Note: the PDK is modified. The flow below ran on IHP SG13G2 with a modified .lib file, in which the cells' delays, pin capacitances and power were randomly rescaled. The results are therefore not those of the original IHP SG13G2. The other PDK files (.lef, .gds, wire RC) are unchanged.

`config.mk`:
```
export PLATFORM = ihp-sg13g2
export DESIGN_NAME = washer_status_monitor_flat
export DESIGN_NICKNAME = d
export VERILOG_FILES = /design/src/rtl/washer_status_if.sv /design/src/rtl/washer_status_monitor.sv /design/src/flat_wrapper.sv
export SDC_FILE = /design/constraint.sdc
export NUM_CORES = 1
export LEC_CHECK = 0
export BUFFER_PORTS_ARGS = -buffer_cell sg13g2_buf_1
export CELL_PAD_IN_SITES_DETAIL_PLACEMENT = 0
export CELL_PAD_IN_SITES_GLOBAL_PLACEMENT = 1
export CORE_MARGIN = 22
export CORE_UTILIZATION = 50
export DETAILED_ROUTE_END_ITERATION = 7
export LIB_FILES = /design/modified/sg13g2_stdcell_typ_1p20V_25C.lib
export MAX_ROUTING_LAYER = Metal4
export PLACE_DENSITY_LB_ADDON = 0.1
export SYNTH_ARGS = -nofsm -noshare
export SYNTH_HDL_FRONTEND = slang
export SYNTH_SLANG_ARGS = --single-unit
```
`constraint.sdc`:
```
create_clock -name i_clk -period 2.6 [get_ports i_clk]
set_input_delay 0.13 -clock i_clk [delete_from_list [all_inputs] [get_ports i_clk]]
set_output_delay 0.13 -clock i_clk [all_outputs]
set_load 0.01 [all_outputs]
```
`src/rtl/washer_status_if.sv`:
```
// Status bundle between the washer controller and its passive monitor.
// The controller side (master) drives the phase flags and lid switch; the
// monitor side (slave) observes them and publishes decoded status.
interface washer_status_if;
  logic        i_idle;
  logic        i_ready;
  logic        i_soak;
  logic        i_wash;
  logic        i_rinse;
  logic        i_spin;
  logic        i_done;
  logic        i_lid;

  logic [2:0]  o_phase;
  logic [11:0] o_phase_sec;
  logic [12:0] o_total_sec;
  logic        o_buzzer;
  logic [7:0]  o_cycles;
  logic        o_err_onehot;
  logic        o_err_seq;
  logic        o_err_timeout;

  modport master (
    output i_idle, i_ready, i_soak, i_wash, i_rinse, i_spin, i_done, i_lid,
    input  o_phase, o_phase_sec, o_total_sec, o_buzzer, o_cycles,
           o_err_onehot, o_err_seq, o_err_timeout
  );

  modport slave (
    input  i_idle, i_ready, i_soak, i_wash, i_rinse, i_spin, i_done, i_lid,
    output o_phase, o_phase_sec, o_total_sec, o_buzzer, o_cycles,
           o_err_onehot, o_err_seq, o_err_timeout
  );
endinterface

```
`src/rtl/washer_status_monitor.sv`:
```
// Passive washer status monitor: decodes the one-hot phase flags, times each
// phase and the whole cycle (frozen while the lid is open), flags multi-hot
// inputs, illegal phase order and stuck phases, and runs the end-of-cycle
// buzzer. It only observes the controller and never drives it.
module washer_status_monitor #(
  parameter int unsigned CLK_HZ        = 250,
  parameter int unsigned BUZZ_SEC      = 3,
  parameter int unsigned MAX_PHASE_SEC = 1800
) (
  input  logic            i_clk,
  input  logic            i_rst,
  washer_status_if.slave  bus
);

  localparam int unsigned PRESC_W   = (CLK_HZ > 1) ? $clog2(CLK_HZ) : 1;
  localparam int unsigned BUZZ_LOAD = BUZZ_SEC * CLK_HZ;
  localparam int unsigned BUZZ_W    = (BUZZ_LOAD > 1) ? $clog2(BUZZ_LOAD + 1) : 1;

  localparam logic [PRESC_W-1:0] PRESC_LAST = PRESC_W'(CLK_HZ - 1);
  localparam logic [BUZZ_W-1:0]  BUZZ_INIT  = BUZZ_W'(BUZZ_LOAD);
  localparam logic [11:0]        WDOG_SEC   = 12'(MAX_PHASE_SEC);

  typedef enum logic [2:0] {
    PH_NONE  = 3'd0,
    PH_IDLE  = 3'd1,
    PH_READY = 3'd2,
    PH_SOAK  = 3'd3,
    PH_WASH  = 3'd4,
    PH_RINSE = 3'd5,
    PH_SPIN  = 3'd6,
    PH_DONE  = 3'd7
  } phase_e;

  // Registered state
  phase_e              r_phase;
  logic [PRESC_W-1:0]  r_presc;
  logic [11:0]         r_phase_sec;
  logic [12:0]         r_total_sec;
  logic                r_buzzer;
  logic [BUZZ_W-1:0]   r_buzz_cnt;
  logic [7:0]          r_cycles;
  logic                r_err_onehot;
  logic                r_err_seq;
  logic                r_err_timeout;

  // Next-state values
  phase_e              w_phase_nxt;
  logic [PRESC_W-1:0]  w_presc_nxt;
  logic [11:0]         w_phase_sec_nxt;
  logic [12:0]         w_total_sec_nxt;
  logic                w_buzzer_nxt;
  logic [BUZZ_W-1:0]   w_buzz_cnt_nxt;
  logic [7:0]          w_cycles_nxt;
  logic                w_err_onehot_nxt;
  logic                w_err_seq_nxt;
  logic                w_err_timeout_nxt;

  // Decode helpers
  logic [6:0]          w_flags;
  logic                w_multi;
  phase_e              w_decoded;
  logic                w_change;
  logic                w_active;
  logic                w_legal;
  logic                w_clear_total;
  logic                w_count_en;
  logic [PRESC_W-1:0]  w_presc_inc;
  logic                w_tick;

  // Active washing phases are the ones that are timed and watchdogged.
  function automatic logic is_active(input phase_e ph);
    return (ph >= PH_SOAK) && (ph <= PH_SPIN);
  endfunction

  // Phase-order rules: forward through the wash ranks, cancel to idle,
  // restart from done, and dropping to "no flag" is always allowed.
  function automatic logic is_legal(input phase_e from_ph, input phase_e to_ph);
    logic ok;
    ok = 1'b0;
    if (from_ph == PH_NONE || to_ph == PH_NONE) begin
      ok = 1'b1;
    end else begin
      case (from_ph)
        PH_IDLE:  ok = (to_ph == PH_READY);
        PH_READY: ok = (to_ph == PH_SOAK) || (to_ph == PH_WASH) || (to_ph == PH_IDLE);
        PH_DONE:  ok = (to_ph == PH_IDLE) || (to_ph == PH_READY);
        default:  ok = (to_ph > from_ph) || (to_ph == PH_IDLE);
      endcase
    end
    return ok;
  endfunction

  // Flag decode, transition classification and prescaler arithmetic.
  always_comb begin
    w_flags = {bus.i_done, bus.i_spin, bus.i_rinse, bus.i_wash,
               bus.i_soak, bus.i_ready, bus.i_idle};
    w_multi = |(w_flags & (w_flags - 7'd1));

    w_decoded = PH_NONE;
    for (int i = 0; i < 7; i++) begin
      if (w_flags[i]) w_decoded = phase_e'(3'(i + 1));
    end

    w_change   = !w_multi && (w_decoded != r_phase);
    w_active   = is_active(r_phase);
    w_legal    = is_legal(r_phase, w_decoded);

    w_clear_total = ((r_phase == PH_READY) &&
                     ((w_decoded == PH_SOAK) || (w_decoded == PH_WASH))) ||
                    (w_active && (w_decoded == PH_IDLE));

    // Time only runs in a settled active phase with the lid shut; a
    // multi-hot sample freezes everything for that cycle.
    w_count_en  = !w_multi && !w_change && w_active && !bus.i_lid;
    w_presc_inc = (r_presc == PRESC_LAST) ? '0 : r_presc + 1'b1;
    // A second is credited on the edge the prescaler reaches its terminal
    // count, so a phase held for N full seconds shows N before it ends.
    w_tick      = (w_presc_inc == PRESC_LAST);
  end

  // Next-state computation for phase, timers, counters, errors and buzzer.
  always_comb begin
    w_phase_nxt       = r_phase;
    w_presc_nxt       = r_presc;
    w_phase_sec_nxt   = r_phase_sec;
    w_total_sec_nxt   = r_total_sec;
    w_buzzer_nxt      = r_buzzer;
    w_buzz_cnt_nxt    = r_buzz_cnt;
    w_cycles_nxt      = r_cycles;
    w_err_onehot_nxt  = r_err_onehot | w_multi;
    w_err_seq_nxt     = r_err_seq;
    w_err_timeout_nxt = r_err_timeout;

    if (w_change) begin
      w_phase_nxt     = w_decoded;
      w_presc_nxt     = '0;
      w_phase_sec_nxt = '0;
      if (!w_legal)      w_err_seq_nxt   = 1'b1;
      if (w_clear_total) w_total_sec_nxt = '0;
      if (w_decoded == PH_DONE) w_cycles_nxt = r_cycles + 8'd1;
    end else if (w_count_en) begin
      w_presc_nxt = w_presc_inc;
      if (w_tick) begin
        if (r_phase_sec != '1) w_phase_sec_nxt = r_phase_sec + 12'd1;
        if (r_total_sec != '1) w_total_sec_nxt = r_total_sec + 13'd1;
      end
    end

    // Watchdog looks at the registered count; counting carries on after.
    if (w_active && (r_phase_sec == WDOG_SEC)) w_err_timeout_nxt = 1'b1;

    // Buzzer runs on wall-clock time, independent of the lid.
    if (w_change && (w_decoded == PH_DONE)) begin
      w_buzz_cnt_nxt = BUZZ_INIT;
      w_buzzer_nxt   = (BUZZ_LOAD != 0);
    end else if (w_change && (r_phase == PH_DONE)) begin
      w_buzz_cnt_nxt = '0;
      w_buzzer_nxt   = 1'b0;
    end else if (r_buzz_cnt != '0) begin
      w_buzz_cnt_nxt = r_buzz_cnt - 1'b1;
      w_buzzer_nxt   = (r_buzz_cnt != BUZZ_W'(1));
    end
  end

  // State register with synchronous reset; reset discards all timing.
  // NOTE: sequential state uses non-blocking assignments only, so every
  // register samples the same pre-edge values computed above.
  always_ff @(posedge i_clk) begin
    if (i_rst) begin
      r_phase       <= PH_NONE;
      r_presc       <= '0;
      r_phase_sec   <= '0;
      r_total_sec   <= '0;
      r_buzzer      <= 1'b0;
      r_buzz_cnt    <= '0;
      r_cycles      <= '0;
      r_err_onehot  <= 1'b0;
      r_err_seq     <= 1'b0;
      r_err_timeout <= 1'b0;
    end else begin
      r_phase       <= w_phase_nxt;
      r_presc       <= w_presc_nxt;
      r_phase_sec   <= w_phase_sec_nxt;
      r_total_sec   <= w_total_sec_nxt;
      r_buzzer      <= w_buzzer_nxt;
      r_buzz_cnt    <= w_buzz_cnt_nxt;
      r_cycles      <= w_cycles_nxt;
      r_err_onehot  <= w_err_onehot_nxt;
      r_err_seq     <= w_err_seq_nxt;
      r_err_timeout <= w_err_timeout_nxt;
    end
  end

  assign bus.o_phase       = r_phase;
  assign bus.o_phase_sec   = r_phase_sec;
  assign bus.o_total_sec   = r_total_sec;
  assign bus.o_buzzer      = r_buzzer;
  assign bus.o_cycles      = r_cycles;
  assign bus.o_err_onehot  = r_err_onehot;
  assign bus.o_err_seq     = r_err_seq;
  assign bus.o_err_timeout = r_err_timeout;

endmodule
```
`src/flat_wrapper.sv`:
```
// flat-port wrapper written by rule: the top's interface ports become plain ports
module washer_status_monitor_flat 
#(
  parameter int unsigned CLK_HZ        = 250,
  parameter int unsigned BUZZ_SEC      = 3,
  parameter int unsigned MAX_PHASE_SEC = 1800
)
  (i_clk, i_rst, bus_i_idle, bus_i_ready, bus_i_soak, bus_i_wash, bus_i_rinse, bus_i_spin, bus_i_done, bus_i_lid, bus_o_phase, bus_o_phase_sec, bus_o_total_sec, bus_o_buzzer, bus_o_cycles, bus_o_err_onehot, bus_o_err_seq, bus_o_err_timeout);
  washer_status_if bus_i ();
  input  logic i_clk;
  input  logic i_rst;
  input wire logic [$bits(bus_i.i_idle)-1:0] bus_i_idle;
  input wire logic [$bits(bus_i.i_ready)-1:0] bus_i_ready;
  input wire logic [$bits(bus_i.i_soak)-1:0] bus_i_soak;
  input wire logic [$bits(bus_i.i_wash)-1:0] bus_i_wash;
  input wire logic [$bits(bus_i.i_rinse)-1:0] bus_i_rinse;
  input wire logic [$bits(bus_i.i_spin)-1:0] bus_i_spin;
  input wire logic [$bits(bus_i.i_done)-1:0] bus_i_done;
  input wire logic [$bits(bus_i.i_lid)-1:0] bus_i_lid;
  output wire logic [$bits(bus_i.o_phase)-1:0] bus_o_phase;
  output wire logic [$bits(bus_i.o_phase_sec)-1:0] bus_o_phase_sec;
  output wire logic [$bits(bus_i.o_total_sec)-1:0] bus_o_total_sec;
  output wire logic [$bits(bus_i.o_buzzer)-1:0] bus_o_buzzer;
  output wire logic [$bits(bus_i.o_cycles)-1:0] bus_o_cycles;
  output wire logic [$bits(bus_i.o_err_onehot)-1:0] bus_o_err_onehot;
  output wire logic [$bits(bus_i.o_err_seq)-1:0] bus_o_err_seq;
  output wire logic [$bits(bus_i.o_err_timeout)-1:0] bus_o_err_timeout;
  assign bus_i.i_idle = bus_i_idle;
  assign bus_i.i_ready = bus_i_ready;
  assign bus_i.i_soak = bus_i_soak;
  assign bus_i.i_wash = bus_i_wash;
  assign bus_i.i_rinse = bus_i_rinse;
  assign bus_i.i_spin = bus_i_spin;
  assign bus_i.i_done = bus_i_done;
  assign bus_i.i_lid = bus_i_lid;
  assign bus_o_phase = bus_i.o_phase;
  assign bus_o_phase_sec = bus_i.o_phase_sec;
  assign bus_o_total_sec = bus_i.o_total_sec;
  assign bus_o_buzzer = bus_i.o_buzzer;
  assign bus_o_cycles = bus_i.o_cycles;
  assign bus_o_err_onehot = bus_i.o_err_onehot;
  assign bus_o_err_seq = bus_i.o_err_seq;
  assign bus_o_err_timeout = bus_i.o_err_timeout;
  washer_status_monitor #(.CLK_HZ(CLK_HZ), .BUZZ_SEC(BUZZ_SEC), .MAX_PHASE_SEC(MAX_PHASE_SEC)) u_core (.i_clk(i_clk), .i_rst(i_rst), .bus(bus_i));
endmodule
```
`ihp-sg13g2_excerpts/config.mk`:
```
# Excerpt of ihp-sg13g2/config.mk
# A value set with ?= is a default, which the design's own settings replace.
export DONT_USE_CELLS += \
sg13g2_lgcp_1 \
sg13g2_sighold \
sg13g2_slgcp_1 \
sg13g2_dfrbp_2
export CORE_MARGIN ?= 17.5
export PLACE_DENSITY ?= 0.65
export MIN_ROUTING_LAYER    ?= Metal2
export MAX_ROUTING_LAYER    ?= Metal5
```
`ihp-sg13g2_excerpts/tech.lef`:
```
# Excerpt of ihp-sg13g2/lef/sg13g2_tech.lef
LAYER Metal1
  TYPE ROUTING ;
  DIRECTION HORIZONTAL ;
  PITCH 0.42 ;
  WIDTH 0.16 ;
END Metal1
LAYER Metal2
  TYPE ROUTING ;
  DIRECTION VERTICAL ;
  PITCH 0.48 ;
  WIDTH 0.20 ;
END Metal2
LAYER Metal3
  TYPE ROUTING ;
  DIRECTION HORIZONTAL ;
  PITCH 0.42 ;
  WIDTH 0.20 ;
END Metal3
LAYER Metal4
  TYPE ROUTING ;
  DIRECTION VERTICAL ;
  PITCH 0.48 ;
  WIDTH 0.20 ;
END Metal4
LAYER Metal5
  TYPE ROUTING ;
  DIRECTION HORIZONTAL ;
  PITCH 0.42 ;
  WIDTH 0.20 ;
END Metal5
# Excerpt of ihp-sg13g2/lef/sg13g2_stdcell.lef
SITE CoreSite
  CLASS CORE ;
  SIZE 0.48 BY 3.78 ;
END CoreSite
```
`ihp-sg13g2_excerpts/setRC.tcl`:
```
# Excerpt of ihp-sg13g2/setRC.tcl
# Resistance in kohm and capacitance in pF, per um of wire. Final timing uses extracted values instead.
set_layer_rc -layer Metal2 -resistance 2.53519E-03 -capacitance 1.69121E-04
set_layer_rc -layer Metal3 -resistance 1.54329E-03 -capacitance 1.82832E-04
set_layer_rc -layer Metal4 -resistance 6.31424E-04 -capacitance 1.66454E-04
set_layer_rc -layer Metal5 -resistance 6.84051E-04 -capacitance 8.57431E-05
set_wire_rc -signal -resistance 2.07259E-03 -capacitance 1.73072E-04
set_wire_rc -clock -resistance 2.48603E-03 -capacitance 1.44812E-04
```
`ihp-sg13g2_excerpts/modified/cells.lib`:
```
/* modified .lib: these are not the original PDK's values */
/* An excerpt, not the whole library; the values are the modified ones that the flow read. It holds,
   for a selection of cell families, the type with the most total area after synthesis. Some cells
   of the worst setup path after synthesis are included. Delay tables are given for some arcs of
   that path, cut to the rows and columns near its slews and loads. Further tables are examples,
   with their first few index points only. Other cells, attributes and tables are omitted. */
/* /design/modified/sg13g2_stdcell_typ_1p20V_25C.lib (modified) */
library (sg13g2_stdcell_typ_1p20V_25C) {
  delay_model : table_lookup;
  capacitive_load_unit (1,pf);
  leakage_power_unit : "1pW";
  time_unit : "1ns";
  voltage_unit : "1V";
  input_threshold_pct_fall : 50;
  input_threshold_pct_rise : 50;
  nom_voltage : 1.2;
  output_threshold_pct_fall : 50;
  output_threshold_pct_rise : 50;
  slew_lower_threshold_pct_fall : 20;
  slew_lower_threshold_pct_rise : 20;
  slew_upper_threshold_pct_fall : 80;
  slew_upper_threshold_pct_rise : 80;
  power_lut_template (POWER_7x7ds1) {
    variable_1 : input_transition_time;
    variable_2 : total_output_net_capacitance;
  }
  lu_table_template (TIMING_DELAY_7x7ds1) {
    variable_1 : input_net_transition;
    variable_2 : total_output_net_capacitance;
  }
  power_lut_template (passive_POWER_7x1ds1) {
    variable_1 : input_transition_time;
  }
  cell (sg13g2_a21oi_1) {
    area : 9.072;
    cell_leakage_power : 66.3967;
    pin (Y) {
      direction : "output";
      function : "!((A1*A2)+B1)";
      timing () {
        related_pin : "A1";
        timing_sense : negative_unate;
        timing_type : combinational;
        cell_rise (TIMING_DELAY_7x7ds1) {
          index_1 ("0.0186, 0.0966, 0.174");
          index_2 ("0.001, 0.0234");
          values ( \
            "0.0469102, 0.178703", \
            "0.0726478, 0.211162", \
            "0.0867366, 0.238452" \
          );
        }
      }
    }
    pin (A1) {
      direction : "input";
      capacitance : 0.00340573;
    }
    pin (A2) {
      direction : "input";
      capacitance : 0.00344592;
    }
    pin (B1) {
      direction : "input";
      capacitance : 0.00325247;
    }
  }
  cell (sg13g2_and2_1) {
    area : 9.072;
    cell_leakage_power : 97.7031;
    pin (X) {
      direction : "output";
      function : "(A*B)";
    }
    pin (A) {
      direction : "input";
      capacitance : 0.00310192;
    }
    pin (B) {
      direction : "input";
      capacitance : 0.00309407;
    }
  }
  cell (sg13g2_and4_1) {
    area : 14.5152;
    pin (X) {
      direction : "output";
      function : "(A*B*C*D)";
      timing () {
        related_pin : "D";
        timing_sense : positive_unate;
        timing_type : combinational;
        cell_rise (TIMING_DELAY_7x7ds1) {
          index_1 ("0.174, 0.3294, 0.6408");
          index_2 ("0.001, 0.0234");
          values ( \
            "0.261524, 0.378667", \
            "0.305393, 0.426303", \
            "0.370919, 0.498562" \
          );
        }
      }
    }
    pin (A) {
      direction : "input";
      capacitance : 0.00289112;
    }
    pin (B) {
      direction : "input";
      capacitance : 0.00304486;
    }
    pin (C) {
      direction : "input";
      capacitance : 0.00303925;
    }
    pin (D) {
      direction : "input";
      capacitance : 0.00304896;
    }
  }
  cell (sg13g2_buf_2) {
    area : 9.072;
    cell_leakage_power : 168.837;
    pin (X) {
      direction : "output";
      function : "A";
    }
    pin (A) {
      direction : "input";
      capacitance : 0.00288119;
    }
  }
  cell (sg13g2_buf_4) {
    area : 14.5152;
    pin (X) {
      direction : "output";
      function : "A";
      timing () {
        related_pin : "A";
        timing_sense : positive_unate;
        timing_type : combinational;
        cell_fall (TIMING_DELAY_7x7ds1) {
          index_1 ("0.0966, 0.174");
          index_2 ("0.001, 0.0936");
          values ( \
            "0.0928559, 0.153501", \
            "0.115808, 0.178394" \
          );
        }
      }
    }
    pin (A) {
      direction : "input";
      capacitance : 0.00407237;
    }
  }
  cell (sg13g2_dfrbpq_1) {
    area : 48.9888;
    cell_leakage_power : 495.201;
    pin (Q) {
      direction : "output";
      function : "IQ";
      timing () {
        related_pin : "CLK";
        timing_sense : non_unate;
        timing_type : rising_edge;
        cell_rise (TIMING_DELAY_7x7ds1) {
          index_1 ("0.0186, 0.0966, 0.174");
          index_2 ("0.0234, 0.039, 0.0648");
          values ( \
            "0.272514, 0.325793, 0.414193", \
            "0.319433, 0.372855, 0.460815", \
            "0.350857, 0.404265, 0.492212" \
          );
        }
      }
    }
    pin (CLK) {
      direction : "input";
      capacitance : 0.00326822;
      internal_power () {
        rise_power (passive_POWER_7x1ds1) {
          index_1 ("0.0186, 0.0966");
          values ( \
            "0.0124829, 0.0120464" \
          );
        }
      }
    }
    pin (D) {
      direction : "input";
      capacitance : 0.00167515;
    }
    pin (RESET_B) {
      direction : "input";
      capacitance : 0.00600226;
    }
    ff (IQ,IQN) {
      clear : "RESET_B'";
      clocked_on : "CLK";
      next_state : "D";
    }
  }
  cell (sg13g2_inv_1) {
    area : 5.4432;
    cell_leakage_power : 28.3514;
    pin (Y) {
      direction : "output";
      function : "!(A)";
      timing () {
        related_pin : "A";
        timing_sense : negative_unate;
        timing_type : combinational;
        cell_rise (TIMING_DELAY_7x7ds1) {
          index_1 ("0.0186, 0.0966, 0.174");
          index_2 ("0.001, 0.0234, 0.039");
          values ( \
            "0.0152179, 0.0628237, 0.0948214", \
            "0.0294767, 0.0942605, 0.127533", \
            "0.0365999, 0.119162, 0.156315" \
          );
        }
      }
    }
    pin (A) {
      direction : "input";
      capacitance : 0.00252336;
    }
  }
  cell (sg13g2_mux2_1) {
    area : 18.144;
    cell_leakage_power : 110.853;
    pin (X) {
      direction : "output";
      function : "(!S*A0)+(S*A1)";
      timing () {
        related_pin : "A0";
        timing_sense : positive_unate;
        timing_type : combinational;
        cell_rise (TIMING_DELAY_7x7ds1) {
          index_1 ("0.0186, 0.0966");
          index_2 ("0.001, 0.0234");
          values ( \
            "0.0855388, 0.162", \
            "0.12399, 0.200812" \
          );
        }
      }
    }
    pin (A0) {
      direction : "input";
      capacitance : 0.00372594;
    }
    pin (A1) {
      direction : "input";
      capacitance : 0.00386538;
    }
    pin (S) {
      direction : "input";
      capacitance : 0.00676742;
    }
  }
  cell (sg13g2_nand2_1) {
    area : 7.2576;
    cell_leakage_power : 64.9965;
    pin (Y) {
      direction : "output";
      function : "!(A*B)";
    }
    pin (A) {
      direction : "input";
      capacitance : 0.00337654;
    }
    pin (B) {
      direction : "input";
      capacitance : 0.0034844;
    }
  }
  cell (sg13g2_nand3_1) {
    area : 9.072;
    pin (Y) {
      direction : "output";
      function : "!(A*B*C)";
      timing () {
        related_pin : "C";
        timing_sense : negative_unate;
        timing_type : combinational;
        cell_fall (TIMING_DELAY_7x7ds1) {
          index_1 ("0.0186, 0.0966");
          index_2 ("0.001, 0.0234");
          values ( \
            "0.0777255, 0.261818", \
            "0.112734, 0.304318" \
          );
        }
      }
    }
    pin (A) {
      direction : "input";
      capacitance : 0.00336933;
    }
    pin (B) {
      direction : "input";
      capacitance : 0.0035211;
    }
    pin (C) {
      direction : "input";
      capacitance : 0.00348563;
    }
  }
  cell (sg13g2_nor2_1) {
    area : 7.2576;
    cell_leakage_power : 58.8757;
    pin (Y) {
      direction : "output";
      function : "!(A+B)";
      internal_power () {
        related_pin : "B";
        rise_power (POWER_7x7ds1) {
          index_1 ("0.0186, 0.0966, 0.174");
          index_2 ("0.001, 0.0234");
          values ( \
            "0.00212556, 0.00252312", \
            "0.00204618, 0.0022821", \
            "0.00219281, 0.00226105" \
          );
        }
      }
    }
    pin (A) {
      direction : "input";
      capacitance : 0.00310149;
    }
    pin (B) {
      direction : "input";
      capacitance : 0.00297744;
    }
  }
  cell (sg13g2_nor3_2) {
    area : 16.3296;
    pin (Y) {
      direction : "output";
      function : "!(A+B+C)";
      timing () {
        related_pin : "C";
        timing_sense : negative_unate;
        timing_type : combinational;
        cell_rise (TIMING_DELAY_7x7ds1) {
          index_1 ("0.174, 0.3294");
          index_2 ("0.001, 0.0468");
          values ( \
            "0.0980356, 0.366734", \
            "0.120964, 0.436185" \
          );
        }
      }
    }
    pin (A) {
      direction : "input";
      capacitance : 0.00587488;
    }
    pin (B) {
      direction : "input";
      capacitance : 0.00586684;
    }
    pin (C) {
      direction : "input";
      capacitance : 0.00568329;
    }
  }
  cell (sg13g2_o21ai_1) {
    area : 9.072;
    cell_leakage_power : 83.5824;
    pin (Y) {
      direction : "output";
      function : "!((A1+A2)*B1)";
      timing () {
        related_pin : "A2";
        timing_sense : negative_unate;
        timing_type : combinational;
        cell_rise (TIMING_DELAY_7x7ds1) {
          index_1 ("0.0186, 0.0966, 0.174");
          index_2 ("0.001, 0.0234");
          values ( \
            "0.0807076, 0.298582", \
            "0.121298, 0.347749", \
            "0.149788, 0.395777" \
          );
        }
      }
      internal_power () {
        related_pin : "B1";
        rise_power (POWER_7x7ds1) {
          index_1 ("0.0186, 0.0966, 0.174");
          index_2 ("0.001, 0.0234");
          values ( \
            "0.00181245, 0.00236207", \
            "0.00164831, 0.00210947", \
            "0.001807, 0.00195466" \
          );
        }
      }
    }
    pin (A1) {
      direction : "input";
      capacitance : 0.00431558;
    }
    pin (A2) {
      direction : "input";
      capacitance : 0.00427597;
    }
    pin (B1) {
      direction : "input";
      capacitance : 0.00410833;
    }
  }
  cell (sg13g2_or3_1) {
    area : 12.7008;
    cell_leakage_power : 67.0577;
    pin (X) {
      direction : "output";
      function : "(A+B+C)";
      timing () {
        related_pin : "A";
        timing_sense : positive_unate;
        timing_type : combinational;
        cell_rise (TIMING_DELAY_7x7ds1) {
          index_1 ("0.0186, 0.0966, 0.174");
          index_2 ("0.001, 0.0234");
          values ( \
            "0.0548729, 0.112367", \
            "0.0896257, 0.147455", \
            "0.113253, 0.172011" \
          );
        }
      }
    }
    pin (A) {
      direction : "input";
      capacitance : 0.00243858;
    }
    pin (B) {
      direction : "input";
      capacitance : 0.00237597;
    }
    pin (C) {
      direction : "input";
      capacitance : 0.0022589;
    }
  }
  cell (sg13g2_tiehi) {
    area : 7.2576;
    cell_leakage_power : 38.9043;
    pin (L_HI) {
      direction : "output";
      function : "1";
    }
  }
  cell (sg13g2_xnor2_1) {
    area : 14.5152;
    cell_leakage_power : 153.866;
    pin (Y) {
      direction : "output";
      function : "!(A^B)";
      timing () {
        related_pin : "A";
        timing_sense : non_unate;
        timing_type : combinational;
        cell_rise (TIMING_DELAY_7x7ds1) {
          index_1 ("0.0186, 0.0966, 0.174");
          index_2 ("0.001, 0.0234, 0.039");
          values ( \
            "0.0669072, 0.22929, 0.339907", \
            "0.100783, 0.268857, 0.379921", \
            "0.121828, 0.303031, 0.415055" \
          );
        }
      }
    }
    pin (A) {
      direction : "input";
      capacitance : 0.00562179;
    }
    pin (B) {
      direction : "input";
      capacitance : 0.00508831;
    }
  }
}
```
(results with the modified .lib)
==> Word level (Yosys, flattened, before mapping) <==
Index checks and enable logic that the tools add are counted.
{ "totals": {"ff_bits": 58, "latch_bits": 0, "mem_bits_rw": 0, "mem_bits_ro": 0, "inputBits": 10, "out_inout_bits": 40, "word_cells": 93, "memories": 0} }
{ "classes": {"n_addsub": 6, "n_mul": 0, "div_mod_pow": 0, "order_cmp": 3, "n_eq_ne": 16, "shifts": 0, "muxes": 21, "n_bitwise": 3, "n_reduce_logical": 33} }
{ "ops": {"columns": ["operator", "n"], "rows": [
  ["$mux W13", 5],
  ["$mux W10", 3],
  ["$add A8 B1 Y8 const B", 2],
  ["$eq A8 B8 Y1 const B", 2],
  ["$add A13 B1 Y13 const B", 1],
  ["$ne A13 B13 Y1 const B", 1],
  ["$add A12 B1 Y12 const B", 1],
  ["$eq A12 B11 Y1 const B", 1],
  ["$mux W3", 4],
  ["$ne A12 B12 Y1 const B", 1],
  ["$logic_and A1 B1 Y1", 10],
  ["$ne A10 B1 Y1 const B", 1],
  ["$reduce_bool A10 Y1", 1],
  ["$sub A10 B1 Y10 const B", 1],
  ["$eq A3 B2 Y1 const B", 3],
  ["$eq A3 B3 Y1 const B", 3],
  ["$mux W8", 1],
  ["$and A7 B7 Y7", 1],
  ["$reduce_or A7 Y1", 1],
  ["$sub A7 B1 Y7 const B", 1],
  ["$eq A3 B1 Y1 const B", 2],
  ["$logic_not A3 Y1", 2],
  ["$logic_or A1 B1 Y1", 6],
  ["$reduce_bool A2 Y1", 3],
  ["17 further kinds", 25]
]} }

==> Depth between registers and ports, before layout <==
{ "depth": {"word_depth": 15, "depth_mapped": 12, "depth_no_buf": 7} }

==> Worst setup path after synthesis <==
OpenSTA, ideal clock, no wires.
{ "synth_path": {"kind": "register -> register", "from": "register u_core.r_total_sec[6] (netlist: u_core.bus.o_total_sec[6])", "to": "register u_core.r_total_sec[10] (netlist: u_core.bus.o_total_sec[10])", "setup_ps": 166, "t_arrival_ps": 1650, "required_ps": 2434, "slack_ps": 784, "path_stages_with_launch": 9, "path_buffers": 1, "path_cell_list": "dfrbpq_1 -> nand4_1 -> nor3_2 -> and4_1 -> nand2_1 -> nand3_1 -> nand3_1 -> buf_4 -> o21ai_1"} }
{ "synth_between": {"elab_chain_cells": 5, "word_cells_on_any_way": 8, "cone_classes": "add/sub (1); eq/ne (1); mux (4); reduce/logical (2)"} }
{ "synth_lines": {"columns": ["element", "line", "rtl"], "rows": [
  ["start: declaration", "washer_status_monitor.sv:38", "logic [12:0] r_total_sec;"],
  ["start signal: assignment", "washer_status_monitor.sv:184", "r_total_sec <= w_total_sec_nxt;"],
  ["$add A13 B1 Y13", "washer_status_monitor.sv:145", "if (r_total_sec != '1) w_total_sec_nxt = r_total_sec + 13'd1;"],
  ["$mux W13", "washer_status_monitor.sv:145", null],
  ["$mux W13", "washer_status_monitor.sv:143", "if (w_tick) begin"],
  ["$mux W13", "washer_status_monitor.sv:141", "end else if (w_count_en) begin"],
  ["$mux W13", "washer_status_monitor.sv:134", "if (w_change) begin"]
]} }
Parallel ways exist; a longest one is shown, timed or not. The select of a mux whose other input is x is not followed.
A chain may end at the register's enable or synchronous reset.

==> Worst setup path after layout <==
{ "layout_path": {"from": "register u_core.r_phase[1] (netlist: u_core.bus.o_phase[1])", "to": "register u_core.r_total_sec[2] (netlist: u_core.bus.o_total_sec[2])"} }
{ "layout_between": {"elab_chain_cells": 8, "word_cells_on_any_way": 19, "cone_classes": "order compare (2); eq/ne (3); mux (1); reduce/logical (13)"} }
{ "layout_lines": {"columns": ["element", "line", "rtl"], "rows": [
  ["start: declaration", "washer_status_monitor.sv:35", "phase_e r_phase;"],
  ["start signal: assignment", "washer_status_monitor.sv:181", "r_phase <= w_phase_nxt;"],
  ["branches (longest 8 deep; another with $ge A3 B2 Y1)", null, null]
]} }
Several ways; the timed one is not identified.

==> The excerpt's cells in the synthesized netlist <==
{ "synth_cells_by_type": {"columns": ["cell_type", "n", "total_area_um2"], "rows": [
  ["dfrbpq_1", 58, 2841.4],
  ["nor2_1", 60, 435.5],
  ["o21ai_1", 41, 372.0],
  ["a21oi_1", 33, 299.4],
  ["xnor2_1", 16, 232.2],
  ["inv_1", 36, 196.0],
  ["nand2_1", 27, 196.0],
  ["and2_1", 17, 154.2],
  ["nand3_1", 17, 154.2],
  ["or3_1", 12, 152.4],
  ["buf_2", 14, 127.0],
  ["and4_1", 8, 116.1],
  ["buf_4", 5, 72.6],
  ["mux2_1", 2, 36.3],
  ["nor3_2", 1, 16.3],
  ["tiehi", 1, 7.3],
  ["other types (21)", 115, 1285.9],
  ["total", 463, 6694.6]
]} }

==> Cell delays on the worst setup path before layout <==
OpenSTA, ideal clock, no wires.
{ "synth_path_start": {"kind": "register -> register", "launch_clk_at_ns": 0.0000} }
{ "synth_path_arcs": {"columns": ["cell_type", "pins", "edge_in_out", "in_slew_ns", "load_cap_pF", "cell_delay_ns", "t_out_ns"], "rows": [
  ["dfrbpq_1", "CLK -> Q", "rise -> rise", 0.0000, 0.0295, 0.2820, 0.2820],
  ["nand4_1", "C -> Y", "rise -> fall", 0.1567, 0.0113, 0.2793, 0.5614],
  ["nor3_2", "C -> Y", "fall -> rise", 0.2353, 0.0196, 0.2236, 0.7850],
  ["and4_1", "D -> X", "rise -> rise", 0.2137, 0.0073, 0.3058, 1.0908],
  ["nand2_1", "B -> Y", "rise -> fall", 0.0797, 0.0033, 0.0886, 1.1794],
  ["nand3_1", "C -> Y", "fall -> rise", 0.0683, 0.0036, 0.0806, 1.2600],
  ["nand3_1", "C -> Y", "rise -> fall", 0.0717, 0.0079, 0.1601, 1.4201],
  ["buf_4", "A -> X", "fall -> fall", 0.1308, 0.0404, 0.1292, 1.5493],
  ["o21ai_1", "A2 -> Y", "fall -> rise", 0.0449, 0.0017, 0.1009, 1.6502]
]} }
{ "synth_capture": {"t_arrival_ns": 1.6502, "required_ns": 2.4339, "slack_ns": 0.7836} }

(results with the modified .lib)
==> impl_metrics.csv <==
group,metric,value,unit
outcome,outcome,"finished, violations left",
outcome,violations,"max-fanout violations",
placed_design,dpl.cell_count,565,
yosys,synth_top_area_frac,0.424,
yosys,syn-mean-instance-area,14.5,um2
cts,cts_root_buf,"buf_4",
yosys,synth_commonest_cells,"60 x nor2_1, 58 x dfrbpq_1, 41 x o21ai_1, 36 x inv_1, 33 x a21oi_1",
yosys,synth_area_leaders,"dfrbpq_1 42%, nor2_1 6.5%, o21ai_1 5.6%",
critical_path,path_class,"reg -> reg",
finish,drive_gt1_frac,0.0544,
floorplanning,die_h,160,um
critical_path,cp_slowest_cell,"dfrbpq_1",
critical_path,arrival,2480,ps
cts,ctsResizeCount,0,
floorplanning,dieArea,25500,um2
placed_design,place_ws,298,ps
finish,n_antenna_cell,0,
cts,numCtsBuffers,17,
placed_design,dpl.hpwl,9.66,mm
global_routing,grt_use_total,0.0964,
cts,cts_sinks,58,
cts,clkLatencyLatePin,320,ps
critical_path,crit_fanout,8,
yosys,ys_seq_area_frac,0.424,
cts,clockBufferDepth,2,
floorplanning,core,13100,um2
placed_design,routabilityCongestion,0.630,
cts,htree_levels,4,
critical_path,cp_cell_sequence,"buf_1 -> nor2b_1 -> nand4_1 -> and4_1 -> nor4_2 -> nand3_1 -> nand3_1 -> buf_1 -> o21ai_1",
global_routing,grt_max_degree,17,
timing,finalHoldViolations,0,
critical_path,critPathCaptureType,"register",
placed_design,place_area,7320,um2
routing,drt-initial-drc-count,226,
timing,setup_ws,285,ps
floorplanning,rows,30,
global_routing,use_metal3,0.102,
floorplanning,initial_utilization,0.513,
yosys,yosys_warnings,1,
placed_design,io_buffer_count,49,
yosys,synthCells,463,
timing,fin_crit_sh,0.890,
yosys,syn-cell-area,6700,um2
routing,num_vias,3374,
floorplanning,die-width,160,um
routing,first_pass_iters,4,
floorplanning,ios,50,
timing,setup_viol,0,
finish,stdcell_count,588,
timing,worstMarginPinSlew,544,ps
global_routing,use_metal4,0,
yosys,yosys.area.top_type,"dfrbpq_1",
power,p_leak,252,nW
critical_path,slowest_delay,310,ps
finish,multi_input_area,3310,um2
timing,drv_slew,0,
finish,fillCellCount,746,
floorplanning,n_tap_cell,0,
global_routing,top_usage_layer,"Metal2",
cts,cts_tree,"done",
global_routing,grt_pass1_wl,20.8,mm
global_routing,use_metal2,0.185,
finish,synthToLayoutAreaGrowth,16.0,%
finish,regArea,2840,um2
yosys,ys_ff_latch,58,
finish,final_area,7770,um2
power,ir_drop,0.00445,V
yosys,ys_types,37,
routing,wl,12.5,mm
routing,ant_nets,0,
timing,clock_skew,3.29,ps
critical_path,crit_path_start_kind,"register",
finish,final_core_util,0.594,
global_routing,grt_pass1_vias,3401,
worst_hold_path,hp-class,"in -> reg",
flow_run,maxCapViolCount,0,
timing,maxSlewHeadroom,0.783,
routing,routed_via_density,5.74,
yosys,yosysMostFrequentCell,"nor2_1",
finish,fin_nets,594,
cts,clk_pin_slew,30,ps
global_routing,antenna_found_initial,0,
cts,cts_setup_buffers,0,
cts,cts_hold_buffers,0,
yosys,ys.flop_type,"dfrbpq_1",
timing,max_freq,432,MHz
routing,drc_errors,0,
power,power_density,349,nW/um2
timing,rsz0062_at_grt,"false",
routing,wl_per_cell,21.3,um
timing,period_minus_slack,2320,ps
global_routing,grt-ovfl-total,0,
timing,tns,0,ps
timing,drv_fanout,1,
critical_path,required,2760,ps
==> critical path: cells and delay by family, from the launching register on <==
family / cells / cell delay, ps
compound gates: 1 / 110
simple gates: 6 / 1380
flops: 1 / 310
buf+inv: 2 / 350
==> sequential cells by signal (all words and copies together) (netlist names) <==
| signal | flops |
|---|---|
| u_core.bus.o_total_sec | 13 |
| u_core.bus.o_phase_sec | 12 |
| u_core.r_buzz_cnt | 10 |
| u_core.bus.o_cycles | 8 |
| u_core.r_presc | 8 |
| u_core.bus.o_phase | 3 |
| u_core.bus.o_buzzer | 1 |
| u_core.bus.o_err_onehot | 1 |
| u_core.bus.o_err_seq | 1 |
| u_core.bus.o_err_timeout | 1 |
==> area by class of cell <==
| class | instances | share of cell area |
|---|---|---|
| clock buffers | 23 | 0.0575 |
| flip-flops and latches | 58 | 0.366 |
| inverters | 36 | 0.0252 |
| multi-input cells | 337 | 0.426 |
| repair buffers | 76 | 0.0710 |
| tie cells | 58 | 0.0542 |
==> cell usage in the layout (no fill, tap or decap) <==
master / instances
inv_1: 36
nor2_2: 1
or3_1: 12
a22oi_1: 13
buf_8: 16
dfrbpq_1: 58
nor4_1: 13
or4_1: 7
o21ai_1: 41
nor4_2: 2
nand3b_1: 2
nand4_1: 14
buf_1: 76
nand2_1: 27
tiehi: 58
nor2b_1: 8
nand2b_2: 1
and4_1: 8
xnor2_1: 16
nor3_1: 17
nor3_2: 1
nand2b_1: 4
a221oi_1: 3
a21oi_1: 33
or2_1: 7
a21oi_2: 2
nand3_1: 17
and2_1: 17
nand2_2: 1
buf_2: 6
and3_1: 3
buf_4: 1
nor2_1: 60
a21o_1: 4
mux2_1: 2
or3_2: 1
==> kinds of logic (layout without fill, tap and decap cells) <==
family | count (synthesis) | in the layout | share of synthesized area
other | 1 | 58 | 0.00108
XOR/XNOR | 16 | 16 | 0.0347
multiplexers | 2 | 2 | 0.00542
AO/OA/AOI/OAI | 96 | 96 | 0.140
AND/OR/NAND/NOR | 223 | 223 | 0.314
flip-flops | 58 | 58 | 0.424
buffers and inverters | 67 | 135 | 0.0802
==> worst paths after layout <==
| path | slack (ps) | cells past startpoint | to | from |
|---|---|---|---|---|
| worst max register to register | 280 | 9 | u_core.bus.o_total_sec[2] | u_core.bus.o_phase[1] |
| worst min register to register | 340 | 2 | u_core.bus.o_err_timeout | u_core.bus.o_err_timeout |
| worst min-delay path | 50 | 2 | u_core.bus.o_err_onehot | i_rst |
| worst max-delay path | 280 | 9 | u_core.bus.o_total_sec[2] | u_core.bus.o_phase[1] |
==> per-layer routing <==
metal,up-vias,wire length [um]
Metal4,0,276
Metal5,-,0
Metal1,1845,-
Metal2,1472,6890
Metal3,57,5330
==> report_power, final <==
part	switching, mW	total [mW]	internal (mW)
Sequential	0.0449	1.51	1.46
Combinational	0.168	0.298	0.130
Clock	0.297	0.901	0.603
==> per-stage QoR <==
step / hold slack (ps) / power, mW
global route: 58.1 / 2.80
detailed placement: 333 / 1.82
floorplan: 338 / 1.75
CTS: 58.8 / 2.72
global placement: 336 / 1.82
finish: 54.6 / 2.71
No activity file was read; power rests on OpenSTA's default activity.
